<file path="src/rtl/k423_if_id_queue.sv">
// IF->ID decoupling queue: circular buffer of fetched packets (pc, inst,
// BPU prediction) with pass-through ready when full and flush on clear.
// Ports: clk_i/rst_n_i; pcu_clear_id_i, pcu_stall_id_i; if_* upstream
// packet + valid/ready; id_* head packet + valid/ready; id_queue_cnt_o.
module k423_if_id_queue #(
  parameter int DEPTH  = 4,
  parameter int ADDR_W = 32,
  parameter int INST_W = 32
) (
  input  logic                     clk_i,
  input  logic                     rst_n_i,
  input  logic                     pcu_clear_id_i,
  input  logic                     pcu_stall_id_i,
  input  logic                     if_stage_vld_i,
  output logic                     if_id_rdy_o,
  input  logic [ADDR_W-1:0]        if_pc_i,
  input  logic [INST_W-1:0]        if_inst_i,
  input  logic                     if_bpu_prd_tkn_i,
  input  logic [ADDR_W-1:0]        if_bpu_prd_pc_i,
  input  logic [1:0]               if_bpu_prd_sat_cnt_i,
  output logic                     id_stage_vld_o,
  input  logic                     id_stage_rdy_i,
  output logic [ADDR_W-1:0]        id_pc_o,
  output logic [INST_W-1:0]        id_inst_o,
  output logic                     id_bpu_prd_tkn_o,
  output logic [ADDR_W-1:0]        id_bpu_prd_pc_o,
  output logic [1:0]               id_bpu_prd_sat_cnt_o,
  output logic [$clog2(DEPTH):0]   id_queue_cnt_o
);

  localparam int PW = $clog2(DEPTH);
  localparam int CW = PW + 1;

  typedef struct packed {
    logic [ADDR_W-1:0] pc;
    logic [INST_W-1:0] inst;
    logic              tkn;
    logic [ADDR_W-1:0] tgt;
    logic [1:0]        sat;
  } pkt_t;

  pkt_t          mem_q [DEPTH];
  logic [PW-1:0] wr_ptr_q, wr_ptr_d;
  logic [PW-1:0] rd_ptr_q, rd_ptr_d;
  logic [CW-1:0] cnt_q, cnt_d;

  logic empty, full, enq, deq, hs;
  pkt_t wr_pkt, head;

  assign empty = (cnt_q == '0);
  assign full  = (cnt_q == CW'(DEPTH));

  assign id_stage_vld_o = ~empty & ~pcu_stall_id_i;
  assign hs             = id_stage_vld_o & id_stage_rdy_i;
  // A dequeue in the same cycle frees the slot, so ready passes through.
  assign if_id_rdy_o    = ~full | hs;

  assign enq = if_stage_vld_i & if_id_rdy_o & ~pcu_clear_id_i;
  assign deq = hs & ~pcu_clear_id_i;

  assign wr_pkt = '{
    pc:   if_pc_i,
    inst: if_inst_i,
    tkn:  if_bpu_prd_tkn_i,
    tgt:  if_bpu_prd_pc_i,
    sat:  if_bpu_prd_sat_cnt_i
  };

  assign head = empty ? '0 : mem_q[rd_ptr_q];

  assign id_pc_o              = head.pc;
  assign id_inst_o            = head.inst;
  assign id_bpu_prd_tkn_o     = head.tkn;
  assign id_bpu_prd_pc_o      = head.tgt;
  assign id_bpu_prd_sat_cnt_o = head.sat;
  assign id_queue_cnt_o       = cnt_q;

  always_comb begin
    wr_ptr_d = wr_ptr_q;
    rd_ptr_d = rd_ptr_q;
    cnt_d    = cnt_q;
    if (pcu_clear_id_i) begin
      wr_ptr_d = '0;
      rd_ptr_d = '0;
      cnt_d    = '0;
    end else begin
      if (enq) wr_ptr_d = wr_ptr_q + PW'(1);
      if (deq) rd_ptr_d = rd_ptr_q + PW'(1);
      unique case (1'b1)
        enq & ~deq: cnt_d = cnt_q + CW'(1);
        deq & ~enq: cnt_d = cnt_q - CW'(1);
        default:    cnt_d = cnt_q;
      endcase
    end
  end

  always_ff @(posedge clk_i or negedge rst_n_i) begin
    if (!rst_n_i) begin
      wr_ptr_q <= '0;
      rd_ptr_q <= '0;
      cnt_q    <= '0;
    end else begin
      wr_ptr_q <= wr_ptr_d;
      rd_ptr_q <= rd_ptr_d;
      cnt_q    <= cnt_d;
    end
  end

  // When full, wr_ptr == rd_ptr: the head is read combinationally
  // before this edge overwrites it.
  always_ff @(posedge clk_i) begin
    if (enq) mem_q[wr_ptr_q] <= wr_pkt;
  end

endmodule

</file>
<file path="config.mk">
export PLATFORM = ihp-sg13g2
export DESIGN_NAME = k423_if_id_queue
export DESIGN_NICKNAME = d
export VERILOG_FILES = /design/src/rtl/k423_if_id_queue.sv
export SDC_FILE = /design/constraint.sdc
export NUM_CORES = 1
export LEC_CHECK = 0
export BUFFER_PORTS_ARGS = -buffer_cell sg13g2_buf_4
export CAP_MARGIN = 15
export CORE_ASPECT_RATIO = 1.5
export CORE_MARGIN = 22
export CORE_UTILIZATION = 40
export CTS_BUF_LIST = sg13g2_buf_2
export CTS_CLUSTER_SIZE = 7
export DETAILED_ROUTE_END_ITERATION = 7
export GPL_ROUTABILITY_DRIVEN = 0
export SETUP_SLACK_MARGIN = 0.15
export SYNTH_ARGS = -nofsm -noshare
export SYNTH_HDL_FRONTEND = slang
export SYNTH_SLANG_ARGS = --single-unit
export TNS_END_PERCENT = 100
</file>
<file path="constraint.sdc">
create_clock -name clk_i -period 1.9 [get_ports clk_i]
set_input_delay 0.285 -clock clk_i [delete_from_list [all_inputs] [get_ports clk_i]]
set_output_delay 0.285 -clock clk_i [all_outputs]
set_load 0.02 [all_outputs]
</file>
<file path="ihp-sg13g2_excerpts/config.mk">
# Some lines of ihp-sg13g2/config.mk
# The design's config.mk overrides what is set with ?=.
export DONT_USE_CELLS += \
sg13g2_lgcp_1 \
sg13g2_sighold \
sg13g2_slgcp_1 \
sg13g2_dfrbp_2
export IO_PLACER_V ?= Metal2
export IO_PLACER_H ?= Metal3
export MIN_ROUTING_LAYER    ?= Metal2
export MAX_ROUTING_LAYER    ?= Metal5
</file>
<file path="ihp-sg13g2_excerpts/tech.lef">
# Some lines of ihp-sg13g2/lef/sg13g2_tech.lef
LAYER Metal1
  TYPE ROUTING ;
  DIRECTION HORIZONTAL ;
  PITCH 0.42 ;
  WIDTH 0.16 ;
END Metal1
LAYER Metal2
  TYPE ROUTING ;
  DIRECTION VERTICAL ;
  PITCH 0.48 ;
  WIDTH 0.20 ;
END Metal2
LAYER Metal3
  TYPE ROUTING ;
  DIRECTION HORIZONTAL ;
  PITCH 0.42 ;
  WIDTH 0.20 ;
END Metal3
LAYER Metal4
  TYPE ROUTING ;
  DIRECTION VERTICAL ;
  PITCH 0.48 ;
  WIDTH 0.20 ;
END Metal4
LAYER Metal5
  TYPE ROUTING ;
  DIRECTION HORIZONTAL ;
  PITCH 0.42 ;
  WIDTH 0.20 ;
END Metal5
# Some lines of ihp-sg13g2/lef/sg13g2_stdcell.lef
SITE CoreSite
  CLASS CORE ;
  SIZE 0.48 BY 3.78 ;
END CoreSite
</file>
<file path="ihp-sg13g2_excerpts/setRC.tcl">
# Some lines of ihp-sg13g2/setRC.tcl
# kohm/um and pF/um, for estimates until the routed wires are extracted.
set_layer_rc -layer Metal2 -resistance 2.53519E-03 -capacitance 1.69121E-04
set_layer_rc -layer Metal3 -resistance 1.54329E-03 -capacitance 1.82832E-04
set_layer_rc -layer Metal4 -resistance 6.31424E-04 -capacitance 1.66454E-04
set_layer_rc -layer Metal5 -resistance 6.84051E-04 -capacitance 8.57431E-05
set_wire_rc -signal -resistance 2.07259E-03 -capacitance 1.73072E-04
set_wire_rc -clock -resistance 2.48603E-03 -capacitance 1.44812E-04
</file>
<file path="ihp-sg13g2_excerpts/cells.lib">
/* Parts of the Liberty data used for synthesis and timing (excerpt, values as in the source). It
   holds, for a selection of cell families, the type with the most total area after synthesis of run
   1. It also covers part of the worst setup path after layout of run 1. Delay tables are given for
   some arcs of that path. Everything else is left out. */
/* ihp-sg13g2/lib/sg13g2_stdcell_typ_1p20V_25C.lib */
library (sg13g2_stdcell_typ_1p20V_25C) {
  delay_model : table_lookup;
  capacitive_load_unit (1,pf);
  leakage_power_unit : "1pW";
  time_unit : "1ns";
  voltage_unit : "1V";
  nom_temperature : 25;
  nom_voltage : 1.2;
  operating_conditions (sg13g2_stdcell_typ_1p20V_25C) {
    process : 1;
    temperature : 25;
    voltage : 1.2;
  }
  lu_table_template (TIMING_DELAY_7x7ds1) {
    variable_1 : input_net_transition;
    variable_2 : total_output_net_capacitance;
  }
  cell (sg13g2_buf_8) {
    area : 23.5872;
    pin (X) {
      direction : "output";
      function : "A";
      timing () {
        related_pin : "A";
        timing_sense : positive_unate;
        timing_type : combinational;
        cell_rise (TIMING_DELAY_7x7ds1) {
          index_1 ("0.0186, 0.0966, 0.174, 0.3294, 0.6408, 1.263, 2.5074");
          index_2 ("0.001, 0.1872, 0.312, 0.5184, 0.864, 1.44, 2.4");
          values ( \
            "0.0558704, 0.128711, 0.172578, 0.244419, 0.365035, 0.565099, 0.898737", \
            "0.0936785, 0.167695, 0.211413, 0.283443, 0.403843, 0.604508, 0.938082", \
            "0.118276, 0.194256, 0.23788, 0.309986, 0.430223, 0.630608, 0.964049", \
            "0.153844, 0.234287, 0.277558, 0.348997, 0.468887, 0.668695, 1.00243", \
            "0.202884, 0.292883, 0.335451, 0.406911, 0.526009, 0.725633, 1.05896", \
            "0.269509, 0.377137, 0.419155, 0.489546, 0.608051, 0.806617, 1.13888", \
            "0.359444, 0.487487, 0.536873, 0.606497, 0.725066, 0.923544, 1.25452" \
          );
        }
      }
    }
    pin (A) {
      direction : "input";
      capacitance : 0.00856578;
    }
  }
  cell (sg13g2_dfrbpq_1) {
    area : 48.9888;
    cell_leakage_power : 510.516;
    pin (Q) {
      direction : "output";
      function : "IQ";
    }
    pin (CLK) {
      direction : "input";
      capacitance : 0.00276968;
    }
    pin (D) {
      direction : "input";
      capacitance : 0.00141962;
    }
    pin (RESET_B) {
      direction : "input";
      capacitance : 0.00508666;
    }
    ff (IQ,IQN) {
      clear : "RESET_B'";
      clocked_on : "CLK";
      next_state : "D";
    }
  }
  cell (sg13g2_mux2_1) {
    area : 18.144;
    cell_leakage_power : 246.339;
    pin (X) {
      direction : "output";
      function : "(!S*A0)+(S*A1)";
    }
    pin (A0) {
      direction : "input";
      capacitance : 0.00278055;
    }
    pin (A1) {
      direction : "input";
      capacitance : 0.00288461;
    }
    pin (S) {
      direction : "input";
      capacitance : 0.00505031;
    }
  }
  cell (sg13g2_nor2b_1) {
    area : 9.072;
    cell_leakage_power : 130.258;
    pin (Y) {
      direction : "output";
      function : "!(A+!B_N)";
    }
    pin (A) {
      direction : "input";
      capacitance : 0.00292348;
    }
    pin (B_N) {
      direction : "input";
      capacitance : 0.00226593;
    }
  }
  cell (sg13g2_nor2b_2) {
    area : 12.7008;
    pin (Y) {
      direction : "output";
      function : "!(A+!B_N)";
      timing () {
        related_pin : "B_N";
        timing_sense : positive_unate;
        timing_type : combinational;
        cell_rise (TIMING_DELAY_7x7ds1) {
          index_1 ("0.0186, 0.0966, 0.174, 0.3294, 0.6408, 1.263, 2.5074");
          index_2 ("0.001, 0.0468, 0.078, 0.1296, 0.216, 0.36, 0.6");
          values ( \
            "0.0785573, 0.213982, 0.30378, 0.452294, 0.700361, 1.11411, 1.80351", \
            "0.116584, 0.252127, 0.34221, 0.490906, 0.739416, 1.15316, 1.84362", \
            "0.14183, 0.278166, 0.368214, 0.51686, 0.765546, 1.17908, 1.86885", \
            "0.178896, 0.316831, 0.406917, 0.555457, 0.803968, 1.21797, 1.90772", \
            "0.230183, 0.372619, 0.462722, 0.611102, 0.859727, 1.27363, 1.96328", \
            "0.299348, 0.451771, 0.541562, 0.690273, 0.938432, 1.35275, 2.04218", \
            "0.39223, 0.563752, 0.653312, 0.801278, 1.05065, 1.46385, 2.15312" \
          );
        }
      }
    }
    pin (A) {
      direction : "input";
      capacitance : 0.00567165;
    }
    pin (B_N) {
      direction : "input";
      capacitance : 0.00268047;
    }
  }
}
</file>
# Cells and area after synthesis of run 1, for the excerpt's cell types
synth_cells_by_type:
  columns: ["lib_cell", "count", "total_area_um2"]
  rows:
  - ["dfrbpq_1", 403, 19742.5]
  - ["mux2_1", 388, 7039.9]
  - ["nor2b_1", 104, 943.5]
  - ["buf_8", 23, 542.5]
  - ["other types (22)", 214, 5091.2]
  - ["all cells", 1132, 33359.6]

# Cell delays on the worst setup path of the routed design of run 1
# With extracted wires. A load is pins plus wire; the timer also models wire resistance, so a delay can differ from the table's value at that load.
layout_launch:
  kind: "register to output"
  launch_clk_at_ns: 0.5463
layout_path_arcs:
  columns: ["lib_cell", "pins", "edges", "input_wire_delay_ns", "input_transition_ns", "fanout", "load_cap_pF", "arc_delay_ns", "out_arrival_ns"]
  rows:
  - ["dfrbpq_2", "CLK to Q", "rise to fall", 0.0000, 0.0576, 3, 0.0216, 0.2136, 0.7598]
  - ["buf_1", "A to X", "fall to fall", 0.0001, 0.0456, 1, 0.0093, 0.0847, 0.8446]
  - ["buf_8", "A to X", "fall to fall", 0.0001, 0.0382, 2, 0.0431, 0.0865, 0.9312]
  - ["buf_16", "A to X", "fall to fall", 0.0022, 0.0314, 4, 0.0548, 0.0786, 1.0121]
  - ["buf_16", "A to X", "fall to fall", 0.0005, 0.0260, 3, 0.0264, 0.0711, 1.0837]
  - ["mux4_1", "S0 to X", "fall to rise", 0.0004, 0.0211, 1, 0.0058, 0.1944, 1.2785]
  - ["nor2b_2", "B_N to Y", "rise to rise", 0.0001, 0.0446, 1, 0.0126, 0.1253, 1.4039]
  - ["buf_8", "A to X", "rise to rise", 0.0002, 0.0706, 1, 0.0252, 0.0905, 1.4946]
layout_path_end:
  arrival_time_ns: 1.4952
  t_required_ns: 1.6150
  slack_ns: 0.1198

==> results of run 1 <==
==> cell usage in the layout, fill, tap and decap left out, drive strengths merged <==
master	instances
xnor2	3
nor4	3
mux4	99
nand2	2
inv	57
and2	1
nand2b	2
mux2	400
buf	482
o21ai	2
nand4	2
nor2b	104
and4	1
or3	1
nor3	3
a21oi	4
nand3	4
dlygate4sd3	104
dfrbpq	403
nor2	9
tiehi	396
==> how the worst min path moves through the flow <==
| stage | startpoint | end | slack (ps) | cells past startpoint |
|---|---|---|---|---|
| 4_1_cts | pcu_stall_id_i | rd_ptr_q[1] | 40 | 5 |
| 5_1_grt | if_inst_i[2] | mem_q[2][37] | 170 | 3 |
| 2_1_floorplan | mem_q[2][88] | mem_q[2][88] | 300 | 1 |
| 6_report | if_inst_i[2] | mem_q[3][37] | 310 | 3 |
| 3_3_place_gp | mem_q[1][17] | mem_q[1][17] | 310 | 1 |
| 3_5_place_dp | mem_q[2][28] | mem_q[2][28] | 310 | 1 |
==> timing repair <==
| item | CTS | global route |
|---|---|---|
| cloned | 0 | 0 |
| hold buffers | 103 | 1 |
| pin swaps | 1 | 1 |
| hold endpoints to repair | 407 | 2 |
| gates resized for setup | 226 | 87 |
| setup endpoints to repair | 100 | 101 |
| setup buffers | 16 | 6 |
==> layout make-up <==
| cell class | instances | area, um^2 |
|---|---|---|
| Fill cell | 4187 | 38000 |
| Sequential cell | 403 | 19800 |
| Multi-Input combinational cell | 640 | 12700 |
| Timing Repair Buffer | 473 | 8180 |
| Tie cell | 396 | 2870 |
| Clock buffer | 113 | 1030 |
| Clock inverter | 54 | 310 |
| Inverter | 3 | 16.3 |
==> kinds of logic (layout without fill, tap and decap cells) <==
family | after synthesis | after routing | synth area share, %
AO/OA/AOI/OAI | 6 | 6 | 0.163
XOR/XNOR | 3 | 3 | 0.131
buffers and inverters | 88 | 643 | 3.77
flip-flops | 403 | 403 | 59.2
multiplexers | 499 | 499 | 33.1
other | 1 | 396 | 0.0218
AND/OR/NAND/NOR | 132 | 132 | 3.61
==> sequential cells by signal, summed over array words and instances, names as in the netlist <==
name / cells
id_queue_cnt_o: 3
mem_q: 396
rd_ptr_q: 2
wr_ptr_q: 2
==> report_power, final <==
| group | internal [mW] | total, mW | switching [mW] |
|---|---|---|---|
| logic | 3.16 | 4.56 | 1.41 |
| registers | 14.6 | 15.4 | 0.820 |
| clock network | 1.26 | 3.38 | 2.12 |
| total | 19.0 | 23.4 | 4.35 |
==> worst register-to-register path, stage by stage (launching register included) <==
cell	delay [ps]
dfrbpq_2	210
nor2_1	100
nand3_1	160
buf_1	120
nand4_1	50
buf_4	110
buf_2	160
buf_1	270
mux2_1	220
==> per-layer routing <==
layer   vias up  part of all wire (%)  track usage [%]
Metal1     6010                     -                -
Metal2     5002                    53             17.6
Metal3       51                    46             12.3
Metal4        2                  0.55           0.0726
Metal5        -                 0.022                0
==> results.yml, run 1 <==
outcome:
  status: "finished, violations left"
  violations: "fanout limit"
layout:
  layoutNonFillerInstCount: 2082
  stdcell_area_um2: 44900
  area_growth_syn_to_layout_pct: 34.5
  drive_gt1_share_pct: 25.8
  final_core_util_pct: 54.1
  finish.net_count: 2132
  antennaDiodeCount: 0
die:
  nWellTaps: 0
  die_area_um2: 111000
  die_y_um: 398
  initial_core_util_pct: 40.3
  die_w_um: 280
  rows: 93
  coreArea_um2: 82900
  pin_count: 209
worst_setup_path:
  crit_chain: "buf_1, buf_8, buf_16, buf_16, mux4_1, nor2b_2, buf_8"
  crit_required_ps: 1620
  worstSetupStartpoint: "rd_ptr_q[0]"
  path_delay_family: "buffers and inverters"
  crit_type: "reg2out"
  worst_ep_arrival_time_ps: 1500
  start_kind: "flop"
  reg2reg_to: "mem_q[3][60]"
  crit_path_max_incr_delay_ps: 210
  rr_worst_depth: 8
  critPathSlowestCell: "dfrbpq_2"
  r2r-start: "id_queue_cnt_o[1]"
  crit_fanout: 4
  crit_end: "id_pc_o[14]"
  worst_setup_path_end_kind: "output port"
  cp.depth: 7
  rrSetupSlack_ps: 380
  path_buf_inv: 5
sta:
  setup_viol: 0
  layout_setup_ws_ps: 120
  fanout_violations: 1
  fin_hold_ws_ps: 305
  achievable-frequency_mhz: 562
  min_period_over_period_pct: 93.7
  worstMarginPinSlew_ps: 355
  maxSlewViolCount: 0
  period_needed_ps: 1780
  setup_tns_ps: 0
  hold_violations: 0
  rsz0062_at_grt: "true"
  relSlewSlack_pct: 85.9
  skew_ps: 34.4
placed_design:
  io_buffers: 208
  place_hpwl_mm: 46.5
  pre_cts_ws_ps: 203
  placed_cells: 1789
  place_area_um2: 39400
route:
  antenna_left: 0
  first_pass_iters: 4
  wl_metal4_um: 346
  routed-wl-metal3_mm: 28.9
  drc_errors: 0
  wl_per_cell_um: 30.1
  viasPerCell: 5.31
  drt-metal2-wl_mm: 33.3
  routed_wl_mm: 62.6
  num_vias: 11100
  drtIter0Drc: 367
logic_synthesis:
  synth_area_leaders: "dfrbpq_1 (59%), mux2_1 (21%), mux4_1 (11%)"
  syn_inst: 1132
  synth_ff_type: "dfrbpq_1"
  synth_common_cells: "dfrbpq_1 (403), mux2_1 (388), nor2b_1 (104)"
  ys_seq_area_share_pct: 59.2
  syn_area_per_cell_um2: 29.5
  synth_top_area_share_pct: 59.2
  ys_ff_latch: 403
  synth_warnings: 1
  synth.most_common_cell: "dfrbpq_1"
  ys_types: 26
  syn-cell-area_um2: 33400
  synth_area_leader_cell: "dfrbpq_1"
hold_path:
  hp-class: "in2reg"
clocking:
  clock-sinks: 403
  cts-root-buf: "buf_2"
  htreeDepth: 4
  cts_tree: "built"
  clock_latency_ps: 560
  clockBufferDepth: 3
  clk_pin_slew_ps: 60
  cts_made_buffers: 110
power_and_ir_drop:
  leakagePower_nw: 2770
  cellPowerDensity_nw_per_um2: 521
  power_mw: 23.4
  peakVddDrop_v: 0.00413
global_routing:
  grt_util_all_layers_pct: 7.38
  grt_pass1_wl_mm: 95.3
  overflow: 0
  grt_pass1_vias: 12800
  antenna_found_initial: 1
  grt_max_degree: 17
flow_run:
  cap_viol_max_count: 0
(Power assumes the default switching activity.)
==> run 2: changes to the inputs <==
Settings changed: CORE_UTILIZATION 40 to 25.
==> run 2 against run 1 <==
Net effect:
- the flow finishes with violations (fanout limit, setup timing)
- worst hold slack worse by 150 ps
- power is 0.66% higher
- non-clock buffer count up 22
- maximum frequency decreased by 10%
- critical endpoint is now id_bpu_prd_pc_o[12]
- highest routed layer unchanged
==> results.yml, run 2 (synthesis results as in run 1) <==
outcome:
  status: "finished, violations left"
  violations: "fanout limit, setup timing"
clocking:
  cts_tree: "built"
  clockBufferDepth: 3
  htreeDepth: 4
  cts-root-buf: "buf_2"
  cts_made_buffers: 110
  clock_latency_ps: 710
  clock-sinks: 403
  clk_pin_slew_ps: 80
sta:
  rsz0062_at_grt: "true"
  skew_ps: 39.3
  layout_setup_ws_ps: -85.4
  maxSlewViolCount: 0
  relSlewSlack_pct: 84.5
  period_needed_ps: 1990
  fin_hold_ws_ps: 156
  worstMarginPinSlew_ps: 388
  fanout_violations: 1
  achievable-frequency_mhz: 504
  setup_viol: 59
  min_period_over_period_pct: 104
  hold_violations: 0
  setup_tns_ps: -1500
die:
  die_w_um: 342
  die_area_um2: 168000
  die_y_um: 491
  coreArea_um2: 133000
  pin_count: 209
  nWellTaps: 0
  initial_core_util_pct: 25.1
  rows: 118
placed_design:
  pre_cts_ws_ps: 238
  io_buffers: 208
  place_hpwl_mm: 49.8
  place_area_um2: 39400
route:
  viasPerCell: 5.33
  drtIter0Drc: 456
  routed_wl_mm: 67.8
  num_vias: 11300
  wl_metal4_um: 906
  routed-wl-metal3_mm: 28.6
  drt-metal2-wl_mm: 38.3
  antenna_left: 0
  wl_per_cell_um: 32.1
  drc_errors: 0
  first_pass_iters: 4
layout:
  final_core_util_pct: 34.1
  drive_gt1_share_pct: 26.1
  largest_register_ffs: 396
  mostFrequentLayoutCell: "dfrbpq_1"
  finish.net_count: 2154
  largest-register: "mem_q"
  mostFrequentLayoutCells: "dfrbpq_1 (399), tiehi (396), mux2_1 (388), buf_2 (151), buf_4 (147)"
  fillCellCount: 8130
  stdcell_area_um2: 45300
  area_growth_syn_to_layout_pct: 35.8
flow_run:
  cap_viol_max_count: 0
power_and_ir_drop:
  leakagePower_nw: 5870
  peakVddDrop_v: 0.0276
  power_frac_clock_pct: 14.8
  power_switching_mw: 4.49
  cellPowerDensity_nw_per_um2: 519
  seq_power_share_pct: 65.6
  intPower_mw: 19.0
  switching_share_pct: 19.1
  combPwrFrac_pct: 19.5
worst_setup_path:
  crit_fanout: 8
  worst_setup_path_end_kind: "output port"
  crit_required_ps: 1620
  worstSetupStartpoint: "rd_ptr_q[0]"
  crit_type: "reg2out"
  r2r-start: "id_queue_cnt_o[1]"
  start_kind: "flop"
  worst_ep_arrival_time_ps: 1700
global_routing:
  grt_pass1_wl_mm: 100
  grt_util_all_layers_pct: 5.25
  antenna_found_initial: 1
  grt_pass1_vias: 12900
  overflow: 0
  grt_max_degree: 17
hold_path:
  worstHoldStart: "if_bpu_prd_pc_i[24]"
  hp-class: "in2reg"
==> run 2: cell types whose count changed in the layout (fill, tap and decap cells not counted), moves of 7 or more <==
| cell | change |
|---|---|
| antennanp | +15 |
| buf_2 | +17 |
| buf_8 | -21 |
| nor2b_1 | +9 |
| dlygate4sd3_1 | +14 |
| buf_1 | -7 |
| buf_4 | +10 |
| inv_1 | -9 |
| nor2b_2 | -9 |
| buf_16 | +9 |
==> run 2: metrics by stage <==
| step | power [mW] | std cells |
|---|---|---|
| 6_report | 23.5 | 2113 |
| 5_1_grt | 24.5 | 2098 |
| 4_1_cts | 23.5 | 2077 |
| 3_5_place_dp | 19.4 | 1799 |
| 3_3_place_gp | 19.2 | 1799 |
| 2_1_floorplan | 18.0 | 1527 |
==> run 2: final timing paths <==
path | endpoint | slack (ps) | cells past startpoint
max | id_bpu_prd_pc_o[12] | -90 | 7
min | mem_q[1][26] | 160 | 3
max reg2reg | mem_q[3][36] | 340 | 8
min reg2reg | mem_q[0][78] | 320 | 1
max in group asynchronous | wr_ptr_q[0] | 1670 | 2
min in group asynchronous | rd_ptr_q[1] | 200 | 2
==> run 2: layout make-up <==
| type | instances | area (um^2) | area share (%) |
|---|---|---|---|
| Antenna cell | 15 | 81.6 | 0.180 |
| Clock buffer | 113 | 1030 | 2.26 |
| Clock inverter | 48 | 294 | 0.649 |
| Inverter | 3 | 16.3 | 0.0361 |
| Multi-Input combinational cell | 640 | 12700 | 28.0 |
| Sequential cell | 403 | 19700 | 43.6 |
| Tie cell | 396 | 2870 | 6.35 |
| Timing Repair Buffer | 495 | 8570 | 18.9 |
==> run 2: power groups by stage <==
stage	logic (mW)	clock network, mW	registers (mW)
after detailed placement	3.70	0	15.7
after CTS	4.43	3.56	15.5
after global placement	3.64	0	15.5
after floorplan	2.66	0	15.3
after global routing	4.91	3.97	15.6
final	4.59	3.49	15.4
==> run 2: critical path, cell delays in order, from the launching register on <==
cell and delay (ps):
dfrbpq_2 210, buf_16 90, buf_16 80, buf_16 90, buf_16 80, mux4_1 230
nor2b_2 140, buf_8 90
==> run 2: metal layers <==
layer / GRT usage, % / vias up / share of wire (%)
Metal4: 0.0275 / 2 / 1.3
Metal1: - / 6067 / -
Metal5: 0 / - / 0.0015
Metal3: 8.22 / 84 / 42
Metal2: 13.2 / 5102 / 56
==> run 2: repair_timing <==
action                                 4_1_cts  5_1_grt
endpoints found under the hold margin      410       31
hold buffers                               104       14
gates resized for setup                    239       74
setup endpoints to repair                  101      101
pin swaps                                    2        1
setup buffers                               13        7
==> run 3: changes to the inputs <==
Settings changed: ABC_AREA from default to 1.
==> run 3 against run 2 <==
Net effect:
- the flow still finishes with violations (fanout limit, setup timing)
- synthesized cell count is 96% higher
- via count is 49% higher
- maximum frequency is 0.70% higher
- register-to-register slack worse by 140 ps
- critical path type unchanged
==> results.yml, run 3 <==
outcome:
  status: "finished, violations left"
  violations: "fanout limit, setup timing"
die:
  die_y_um: 504
  rows: 121
  coreArea_um2: 140000
  die_w_um: 351
  nWellTaps: 0
  initial_core_util_pct: 25.2
  die_area_um2: 177000
  pin_count: 209
sta:
  maxSlewViolCount: 0
  rsz0062_at_grt: "true"
  setup_viol: 49
  relSlewSlack_pct: 85.9
  setup_tns_ps: -1210
  hold_violations: 0
  layout_setup_ws_ps: -71.6
  min_period_over_period_pct: 104
  period_needed_ps: 1970
  fanout_violations: 1
  achievable-frequency_mhz: 507
  worstMarginPinSlew_ps: 352
  skew_ps: 52.2
power_and_ir_drop:
  leakagePower_nw: 6070
  peakVddDrop_v: 0.00962
  cellPowerDensity_nw_per_um2: 580
layout:
  largest_register_ffs: 396
  mostFrequentLayoutCell: "o21ai_1"
  drive_gt1_share_pct: 20.6
  finish.net_count: 3288
  mostFrequentLayoutCells: "o21ai_1 (597), nand2_1 (405), dfrbpq_1 (398), tiehi (396), inv_1 (348)"
  layoutNonFillerInstCount: 3236
  largest-register: "mem_q"
  area_growth_syn_to_layout_pct: 34.7
global_routing:
  overflow: 0
  antenna_found_initial: 2
  grt_pass1_vias: 16600
  grt_max_degree: 17
  grt_util_all_layers_pct: 5.55
  grt_pass1_wl_mm: 115
logic_synthesis:
  ys_seq_area_share_pct: 56.0
  synth_area_leader_cell: "dfrbpq_1"
  synth_top_area_share_pct: 56.0
  syn_inst: 2218
  syn_area_per_cell_um2: 15.9
  synth_ff_type: "dfrbpq_1"
  ys_types: 21
  synth_area_leaders: "dfrbpq_1 (56%), o21ai_1 (15%), nand2_1 (8.4%)"
  synth.most_common_cell: "o21ai_1"
  syn-cell-area_um2: 35300
  synth_warnings: 1
  ys_ff_latch: 403
  synth_common_cells: "o21ai_1 (597), nand2_1 (406), dfrbpq_1 (403)"
route:
  routed_wl_mm: 77.0
  drtIter0Drc: 899
  antenna_left: 0
  wl_metal4_mm: 1.58
  drc_errors: 0
  drt-metal2-wl_mm: 44.3
  viasPerCell: 5.18
  routed-wl-metal3_mm: 31.1
  num_vias: 16800
  wl_per_cell_um: 23.8
  first_pass_iters: 5
worst_setup_path:
  crit_fanout: 8
  path_delay_family: "buffers and inverters"
  rr_worst_depth: 12
  reg2reg_to: "id_queue_cnt_o[2]"
  cp_common_cell: "buf_4"
  path_buf_inv: 5
  worst_ep_arrival_time_ps: 1690
  crit_chain: "buf_4, buf_16, buf_2, buf_4, a21oi_1, o21ai_1, a21oi_2, buf_4"
  critPathSlowestCell: "dfrbpq_2"
  rrSetupSlack_ps: 200
  crit_path_max_incr_delay_ps: 230
  crit_type: "reg2out"
  start_kind: "flop"
  worst_setup_path_end_kind: "output port"
  crit_required_ps: 1620
  r2r-start: "id_queue_cnt_o[0]"
hold_path:
  whs_path_depth: 3
  hp-class: "in2reg"
  hold_end: "rd_ptr_q[1]"
  worstHoldStart: "pcu_clear_id_i"
clocking:
  clock-sinks: 403
  clk_pin_slew_ps: 60
  clock_latency_ps: 680
  htreeDepth: 4
  cts_tree: "built"
  cts_made_buffers: 111
  cts-root-buf: "buf_2"
  clockBufferDepth: 3
placed_design:
  place_hpwl_mm: 58.1
  io_buffers: 208
  placed_cells: 2931
flow_run:
  cap_viol_max_count: 0
==> run 3: cell types whose count changed in the layout (fill, tap and decap cells not counted), moves of 143 or more <==
| cell | delta |
|---|---|
| a21oi_1 | +143 |
| a21oi_2 | +155 |
| inv_1 | +307 |
| mux2_1 | -388 |
| nand2_1 | +403 |
| o21ai_1 | +595 |
==> run 3: layer usage <==
layer	vias to the layer above	global-route usage, %	share of wire, %
Metal1	9114	-	-
Metal2	7423	14.4	58
Metal3	233	8.33	40
Metal4	3	0	2.1
Metal5	-	0	0.023
==> run 3: area by class of cell <==
cell class | count | area, um^2
Multi-Input combinational cell | 1329 | 12200
Timing Repair Buffer | 631 | 9640
Sequential cell | 403 | 19800
Tie cell | 396 | 2870
Antenna cell | 2 | 10.9
Fill cell | 9154 | 92600
Clock inverter | 51 | 298
Inverter | 311 | 1720
Clock buffer | 113 | 1030
==> run 3: worst max-delay path by stage <==
stage	from	end	slack [ps]	cells after the start
after global routing	rd_ptr_q[0]	id_inst_o[29]	-330	8
after floorplan	id_queue_cnt_o[0]	mem_q[0][42]	480	14
after CTS	rd_ptr_q[0]	id_pc_o[6]	-210	8
after detailed placement	pcu_stall_id_i	mem_q[1][91]	300	12
final	rd_ptr_q[0]	id_inst_o[28]	-70	8
after global placement	pcu_stall_id_i	mem_q[0][46]	290	11
==> run 3: power by group <==
part	internal, mW	switching, mW
registers	15.3	0.914
clock network	1.25	2.20
logic	3.85	4.06
total	20.4	7.17
==> run 3: cells by family (layout without fill, tap and decap cells) <==
group	count (synthesis)	in the layout	synth area share [%]
other	1	398	0.0206
flip-flops	403	403	56.0
AO/OA/AOI/OAI	899	899	23.1
buffers and inverters	485	1106	11.9
XOR/XNOR	1	1	0.0412
AND/OR/NAND/NOR	429	429	8.98
==> run 3: per-stage QoR <==
stage               power, mW  utilization [%]  cell area (um^2)  hold slack, ps  worst slack [ps]
floorplan                19.7                -             38100             267               481
global placement         22.3             29.3             41000             277               293
detailed placement       22.4             29.3             41000             281               298
CTS                      26.8             32.5             45600            75.1              -207
global route             29.0             33.9             47500            7.40              -328
finish                   27.6             33.9             47500             178             -71.6
==> run 3: timing repair <==
item	in CTS	in global routing
setup buffers	6	27
pin swaps	39	84
endpoints found under the hold margin	410	0
hold buffers	106	0
resized for setup	263	229
endpoints found under the setup margin	99	101
==> run 3: worst min-delay path, stage by stage <==
cell	delay (ps)
dlygate4sd3_1	350
buf_4	110
nor3_1	50
